## config.mk

```make
export PLATFORM = ihp-sg13g2
export DESIGN_NAME = median_scan_ctrl
export DESIGN_NICKNAME = d
export VERILOG_FILES = /design/src/rtl/median_scan_ctrl.sv
export SDC_FILE = /design/constraint.sdc
export NUM_CORES = 1
export LEC_CHECK = 0
export BUFFER_PORTS_ARGS = -buffer_cell sg13g2_buf_2
export CAP_MARGIN = 20
export CELL_PAD_IN_SITES_DETAIL_PLACEMENT = 1
export CELL_PAD_IN_SITES_GLOBAL_PLACEMENT = 2
export CORE_MARGIN = 24
export CORE_UTILIZATION = 39
export DETAILED_ROUTE_END_ITERATION = 10
export GPL_ROUTABILITY_DRIVEN = 0
export HOLD_SLACK_MARGIN = 0.05
export PLACE_DENSITY = 0.95
export SLEW_MARGIN = 20
export SYNTH_ARGS = -nofsm -noshare
export SYNTH_HDL_FRONTEND = slang
export SYNTH_SLANG_ARGS = --single-unit
```

## constraint.sdc

```tcl
create_clock -name CLK -period 5.2 [get_ports CLK]
set_clock_uncertainty 0.1 [all_clocks]
set_input_delay 0.78 -clock CLK [delete_from_list [all_inputs] [get_ports CLK]]
set_output_delay 0.78 -clock CLK [all_outputs]
set_load 0.05 [all_outputs]
```

## src/rtl/median_scan_ctrl.sv

```systemverilog
// Frame sequencer for the median-filter datapath: raster-scans a rows x cols
// image, hands each centre pixel to the window generator and sorter, and writes medians out.
module median_scan_ctrl #(
  parameter int DIM_W  = 10,
  parameter int ADDR_W = 18,
  parameter int PIX_W  = 8
) (
  input  logic              CLK,
  input  logic              RST,
  input  logic              start,
  input  logic [DIM_W-1:0]  cols,
  input  logic [DIM_W-1:0]  rows,
  output logic              center_pix_sig,
  output logic [DIM_W-1:0]  row_addr_sig,
  output logic [DIM_W-1:0]  column_addr_sig,
  input  logic              win_data_done_sig,
  output logic              med_start,
  input  logic              med_done,
  input  logic [PIX_W-1:0]  med_data,
  output logic              wr_en,
  output logic [ADDR_W-1:0] wr_addr,
  output logic [PIX_W-1:0]  wr_data,
  output logic              busy,
  output logic              frame_done
);

  localparam logic [DIM_W-1:0]  DIM_ONE  = DIM_W'(1);
  localparam logic [DIM_W-1:0]  DIM_ZERO = DIM_W'(0);
  localparam logic [ADDR_W-1:0] ADDR_ONE = ADDR_W'(1);

  typedef enum logic [2:0] {
    S_IDLE     = 3'd0,
    S_ISSUE    = 3'd1,
    S_WAIT_WIN = 3'd2,
    S_MSTART   = 3'd3,
    S_WAIT_MED = 3'd4,
    S_WRITE    = 3'd5,
    S_DONE     = 3'd6
  } state_e;

  state_e              state_q, state_d;
  logic [DIM_W-1:0]    cols_q, cols_d;
  logic [DIM_W-1:0]    rows_q, rows_d;
  logic [DIM_W-1:0]    row_q, row_d;
  logic [DIM_W-1:0]    col_q, col_d;
  logic [ADDR_W-1:0]   addr_q, addr_d;
  logic [PIX_W-1:0]    data_q, data_d;
  logic                busy_q, busy_d;
  logic                center_q, center_d;
  logic                med_start_q, med_start_d;
  logic                wr_en_q, wr_en_d;
  logic                frame_done_q, frame_done_d;

  // Next-state logic; strobes are derived from the state being entered so
  // that every pulse output comes straight from a flop.
  always_comb begin
    state_d      = state_q;
    cols_d       = cols_q;
    rows_d       = rows_q;
    row_d        = row_q;
    col_d        = col_q;
    addr_d       = addr_q;
    data_d       = data_q;
    busy_d       = busy_q;

    case (state_q)
      S_IDLE: begin
        if (start) begin
          cols_d = cols;
          rows_d = rows;
          row_d  = DIM_ONE;
          col_d  = DIM_ONE;
          addr_d = '0;
          busy_d = 1'b1;
          if ((cols == DIM_ZERO) || (rows == DIM_ZERO)) begin
            state_d = S_DONE;
          end else begin
            state_d = S_ISSUE;
          end
        end else begin
          state_d = S_IDLE;
        end
      end
      S_ISSUE: begin
        state_d = S_WAIT_WIN;
      end
      S_WAIT_WIN: begin
        if (win_data_done_sig) begin
          state_d = S_MSTART;
        end else begin
          state_d = S_WAIT_WIN;
        end
      end
      S_MSTART: begin
        state_d = S_WAIT_MED;
      end
      S_WAIT_MED: begin
        if (med_done) begin
          data_d  = med_data;
          state_d = S_WRITE;
        end else begin
          state_d = S_WAIT_MED;
        end
      end
      S_WRITE: begin
        // Linear address tracks the raster position by increment only.
        addr_d = addr_q + ADDR_ONE;
        if (col_q < cols_q) begin
          col_d   = col_q + DIM_ONE;
          state_d = S_ISSUE;
        end else if (row_q < rows_q) begin
          col_d   = DIM_ONE;
          row_d   = row_q + DIM_ONE;
          state_d = S_ISSUE;
        end else begin
          state_d = S_DONE;
        end
      end
      S_DONE: begin
        busy_d  = 1'b0;
        state_d = S_IDLE;
      end
      default: begin
        busy_d  = 1'b0;
        state_d = S_IDLE;
      end
    endcase

    center_d     = (state_d == S_ISSUE);
    med_start_d  = (state_d == S_MSTART);
    wr_en_d      = (state_d == S_WRITE);
    frame_done_d = (state_d == S_DONE);
  end

  // State and datapath registers.
  always_ff @(posedge CLK or posedge RST) begin
    if (RST) begin
      state_q      <= S_IDLE;
      cols_q       <= '0;
      rows_q       <= '0;
      row_q        <= DIM_ONE;
      col_q        <= DIM_ONE;
      addr_q       <= '0;
      data_q       <= '0;
      busy_q       <= 1'b0;
      center_q     <= 1'b0;
      med_start_q  <= 1'b0;
      wr_en_q      <= 1'b0;
      frame_done_q <= 1'b0;
    end else begin
      state_q      <= state_d;
      cols_q       <= cols_d;
      rows_q       <= rows_d;
      row_q        <= row_d;
      col_q        <= col_d;
      addr_q       <= addr_d;
      data_q       <= data_d;
      busy_q       <= busy_d;
      center_q     <= center_d;
      med_start_q  <= med_start_d;
      wr_en_q      <= wr_en_d;
      frame_done_q <= frame_done_d;
    end
  end

  assign center_pix_sig  = center_q;
  assign row_addr_sig    = row_q;
  assign column_addr_sig = col_q;
  assign med_start       = med_start_q;
  assign wr_en           = wr_en_q;
  assign wr_addr         = addr_q;
  assign wr_data         = data_q;
  assign busy            = busy_q;
  assign frame_done      = frame_done_q;

endmodule

```

# == Word level (Yosys, flattened, before mapping) ==
# Cells that the tools add are included.
# op_classes
n_addsub,3
magnitude_cmp,2
n_eq_ne,13
n_mux,18
n_bitwise,1
n_reduce_logical,12
# op_table
cell,count
10-bit 2-to-1 mux,5
10-bit one-hot mux with 2 select lines,2
18-bit one-hot mux with 2 select lines,1
"10-bit by 1-bit adder with 10-bit output, second input constant",2
10-bit zero test,2
10-bit < comparator,2
"18-bit by 1-bit adder with 18-bit output, second input constant",1
18-bit 2-to-1 mux,1
3-bit one-hot mux with 6 select lines,1
"3-bit equality test, second input constant",4
3-bit 2-to-1 mux,4
"3-bit by 2-bit equality test with 1-bit output, second input constant",3
2-bit AND reduction,4
"3-bit by 1-bit equality test with 1-bit output, second input constant",2
"2-bit inequality test, second input constant",3
5-bit OR reduction,1
4-bit AND reduction,1
3-bit zero test,1
1-bit 2-to-1 mux,3
"3-bit inequality test, second input constant",1
3-bit AND reduction,1
1-bit one-hot mux with 2 select lines,1
2-bit nonzero test,1
1-bit logical OR,1
1-bit inverter,1
# totals
regBits,74
in_bits,33
out_inout_bits,51
word_cells,61

# == Longest topological paths before layout ==
# depth
ltp_word,6
mapped_depth,9
depth_no_buf,7

# == Least setup slack after synthesis ==
# OpenSTA, ideal clock, no wires.
# synth_path
path_kind,register -> register
from,register addr_q[0] (netlist: wr_addr[0])
to,register addr_q[17] (netlist: wr_addr[17])
setup_time_ps,120
arrival_ps,1540
required_ps,4980
path_slack_ps,3440
path_stages_with_launch,10
n_path_buf,2
period_less_slack_ps,1760
path_cell_list,dfrbpq_1 > and4_1 > buf_8 > and4_1 > buf_8 > and4_1 > and2_2 > nand3_1 > a21o_1 > a21o_1
# synth_via
elab_chain_len,2
# synth_lines
element,line_no,source
"start, declared",46,"logic [ADDR_W-1:0] addr_q, addr_d;"
"start signal, assigned",156,addr_q <= addr_d;
18-bit by 1-bit adder with 18-bit output,107,addr_d = addr_q + ADDR_ONE;
18-bit one-hot mux with 2 select lines,66,case (state_q)
# Every way passes these cells.
# A chain may end at the register's enable or synchronous reset.

# == Worst setup path in the final report ==
# layout_path
from,register col_q[7] (netlist: column_addr_sig[7])
to,register row_q[5] (netlist: row_addr_sig[5])
# layout_via
elab_chain_len,3
# layout_lines
element,line_no,source
"start, declared",45,"logic [DIM_W-1:0] col_q, col_d;"
"start signal, assigned",155,col_q <= col_d;
10-bit < comparator,108,if (col_q < cols_q) begin
2-bit inequality test (no source line),n/a,
4-bit AND reduction (no source line),n/a,
"end signal, assigned",154,row_q <= row_d;
"end, declared",44,"logic [DIM_W-1:0] row_q, row_d;"
# Every way passes these cells.

==> metrics.txt <==
status=finished, violations left; violated checks=fanout limit; # Post-CTS Setup Buffers=0; pwr dens=250 nW/um^2; max-slew violations=0; # DRC=0; post-synthesis sequential area ratio=52.7%; Crit Reg-Reg Endpoint=row_addr_sig[5]$_DFFE_PP0P_; most common cell after layout, fill and taps aside=buf_2; P&R area growth vs syn=17.5%; Ys Warns=1; Skew-Pair Late Insertion Delay=0.34 ns; cell row count=34; WP data required=5.32 ns; hold_sp=wr_data[6]$_DFFE_PP0P_; fin crit share=36.4%; port bufs=83; DRT Wirelength=15.4 mm; critical path fanouts, max=8; DR pass1 iterations=4; utilization after layout=47.5%; Gate Count Post-Synth=405; post-route minimum period=1.90 ns; Avg WL per Cell=29.4 um; Tot GR Track Use=6.48%; VDD IR max=3.16 mV; unrepaired setup endpoints after global routing=no; worst slew pin tran=0.479 ns; share of cells above drive strength 1=19.7%; Starting DRT DRC Count=182; largest net degree at the start of global routing=17; Netlist Area Pre-Place=6880 sq um; Fin. Hold Viols=0; CTS Buf Count=17; DR vias=3,234; Hold WC Path Type=flip-flop to flip-flop; R2R Setup Slk=3.30 ns; DIE AREA=32,700 sq um; GRT overflow=0; CTS tree=built; Multi-input gate area=2930 sq um; Hold Crit Depth=1; FF-to-FF Start=column_addr_sig[7]$_DFFE_PP0P_; Syn Area/Cell=17.0 sq um; I/O Pins=84; first-pass GRT wire length=24.2 mm; n_diodes=0; CP startpoint kind=flip-flop; Hold Buf Count CTS=0; Worst Hold Endpoint=wr_data[6]$_DFFE_PP0P_; Fmax=528 MHz; vias in the first global route=3,510; CTS sink cnt=74; Synth Net Count=438; Initial Utilization=40.4%; Reg area=3630 sq um; relative slew slack=80.9%; DP Wirelength=12.4 mm; DRT Metal2 WL=8.59 mm; cts repair resizes=0; crit path DAT=2.02 ns; H-tree levels=4; Seq cells post-synth=74; leak pwr=0.554 uW; max-fanout violation count=1; Setup TNS=0 ns; Root Buffer=buf_4; # nets final=553; final setup fails=0; CTS Buffer Depth=2; clock slew at reported path FFs=0.03 ns; Detail Route Antenna Nets=0; Distinct cells, synth=28; DR WL Metal3=6.73 mm; Tapcells=0; die width=181 um; core area=17,000 sq um; post-detailed-route via-to-cell ratio=6.17; antenna violations before repair=0; r2r worst-path depth=8; FILL cells=1,161; Metal4 routed WL=100 um; Post-synth top flop=dfrbpq_1; Die H=181 um; Max Cap Viol=0; commonest non-fill, non-tap cells in the layout=83 x buf_2, 74 x dfrbpq_1, 51 x o21ai_1; Crit Path Class=flip-flop to flip-flop; Worst Setup End Kind=flip-flop
[how the worst max path moves through the flow]
stage	start	end	slack, ns
floorplan	RST	busy$_DFFE_PP0P_	2.82
global placement	RST	column_addr_sig[9]$_DFFE_PP0P_	3.05
detailed placement	RST	column_addr_sig[9]$_DFFE_PP0P_	2.98
CTS	column_addr_sig[7]$_DFFE_PP0P_	row_addr_sig[5]$_DFFE_PP0P_	3.31
global route	column_addr_sig[7]$_DFFE_PP0P_	row_addr_sig[5]$_DFFE_PP0P_	3.14
finish	column_addr_sig[7]$_DFFE_PP0P_	row_addr_sig[5]$_DFFE_PP0P_	3.30
[critical path: stages (launching register included)]
cell and delay [ns]:
dfrbpq_1 0.26, nor2b_1 0.19, o21ai_1 0.12, nor4_1 0.18, a221oi_1 0.13, o21ai_1 0.21, buf_1 0.22, nand4_1 0.20
mux2_1 0.17
[stage by stage]
stage          hold slack (ns)  setup WS, ns  area (sq um)  instances  total power [uW]
3_3_place_gp             0.197          3.05          7660        501              1620
6_report                 0.216          3.30          8090        524              2020
5_1_grt                  0.235          3.14          8090        524              2120
3_5_place_dp             0.211          2.98          7660        501              1640
2_1_floorplan            0.189          2.82          6880        405              1470
4_1_cts                  0.223          3.31          8090        524              2030
[metal layers]
| metal | vias up | part of all wire (%) | global-route usage, % |
|---|---|---|---|
| Metal2 | 1506 | 56 | 16.6 |
| Metal3 | 23 | 44 | 10.0 |
| Metal4 | 0 | 0.65 | 0 |
| Metal1 | 1705 | - | - |
| Metal5 | - | 0 | 0 |
[kinds of logic after synthesis]
family                    share of synthesized area [%]
AOI/OAI and AO/OA                                  13.0
xor gates and xnor gates                          0.211
muxes                                              7.91
DFF                                                52.7
buffers and inverters                              4.82
and+or+nand+nor                                    21.4
[Yosys cell counts (10+ instances only)]
cell type	count	area share, %
nor4_1	11	1.7
nand2_1	34	3.6
nand2b_1	11	1.4
buf_1	10	1.1
inv_1	26	2.1
nor2b_1	15	2.0
dfrbpq_1	74	53
o21ai_1	51	6.7
nor2_1	34	3.6
mux2_1	30	7.9
a21oi_1	20	2.6
and2_1	17	2.2
nand3_1	16	2.1
[where the power goes]
part	total [uW]	internal (uW)	switching, uW
Sequential	1090	997	88.2
Combinational	541	209	332
Clock	392	235	156
[flip-flops by register name (all words and copies together) (netlist names)]
register and flops:
center_pix_sig 1, wr_addr 18, med_start 1, wr_data 8, wr_en 1, rows_q 10, busy 1, cols_q 10
row_addr_sig 10, frame_done 1, column_addr_sig 10, state_q 3
[layout make-up]
cell class	count	area share [%]
timing repair buffer	113	12.0
sequential	74	44.8
clock buffer	17	4.85
inverter	26	1.75
clock inverter	6	0.404
multi-input combinational	288	36.2
(Power assumes the default switching activity.)
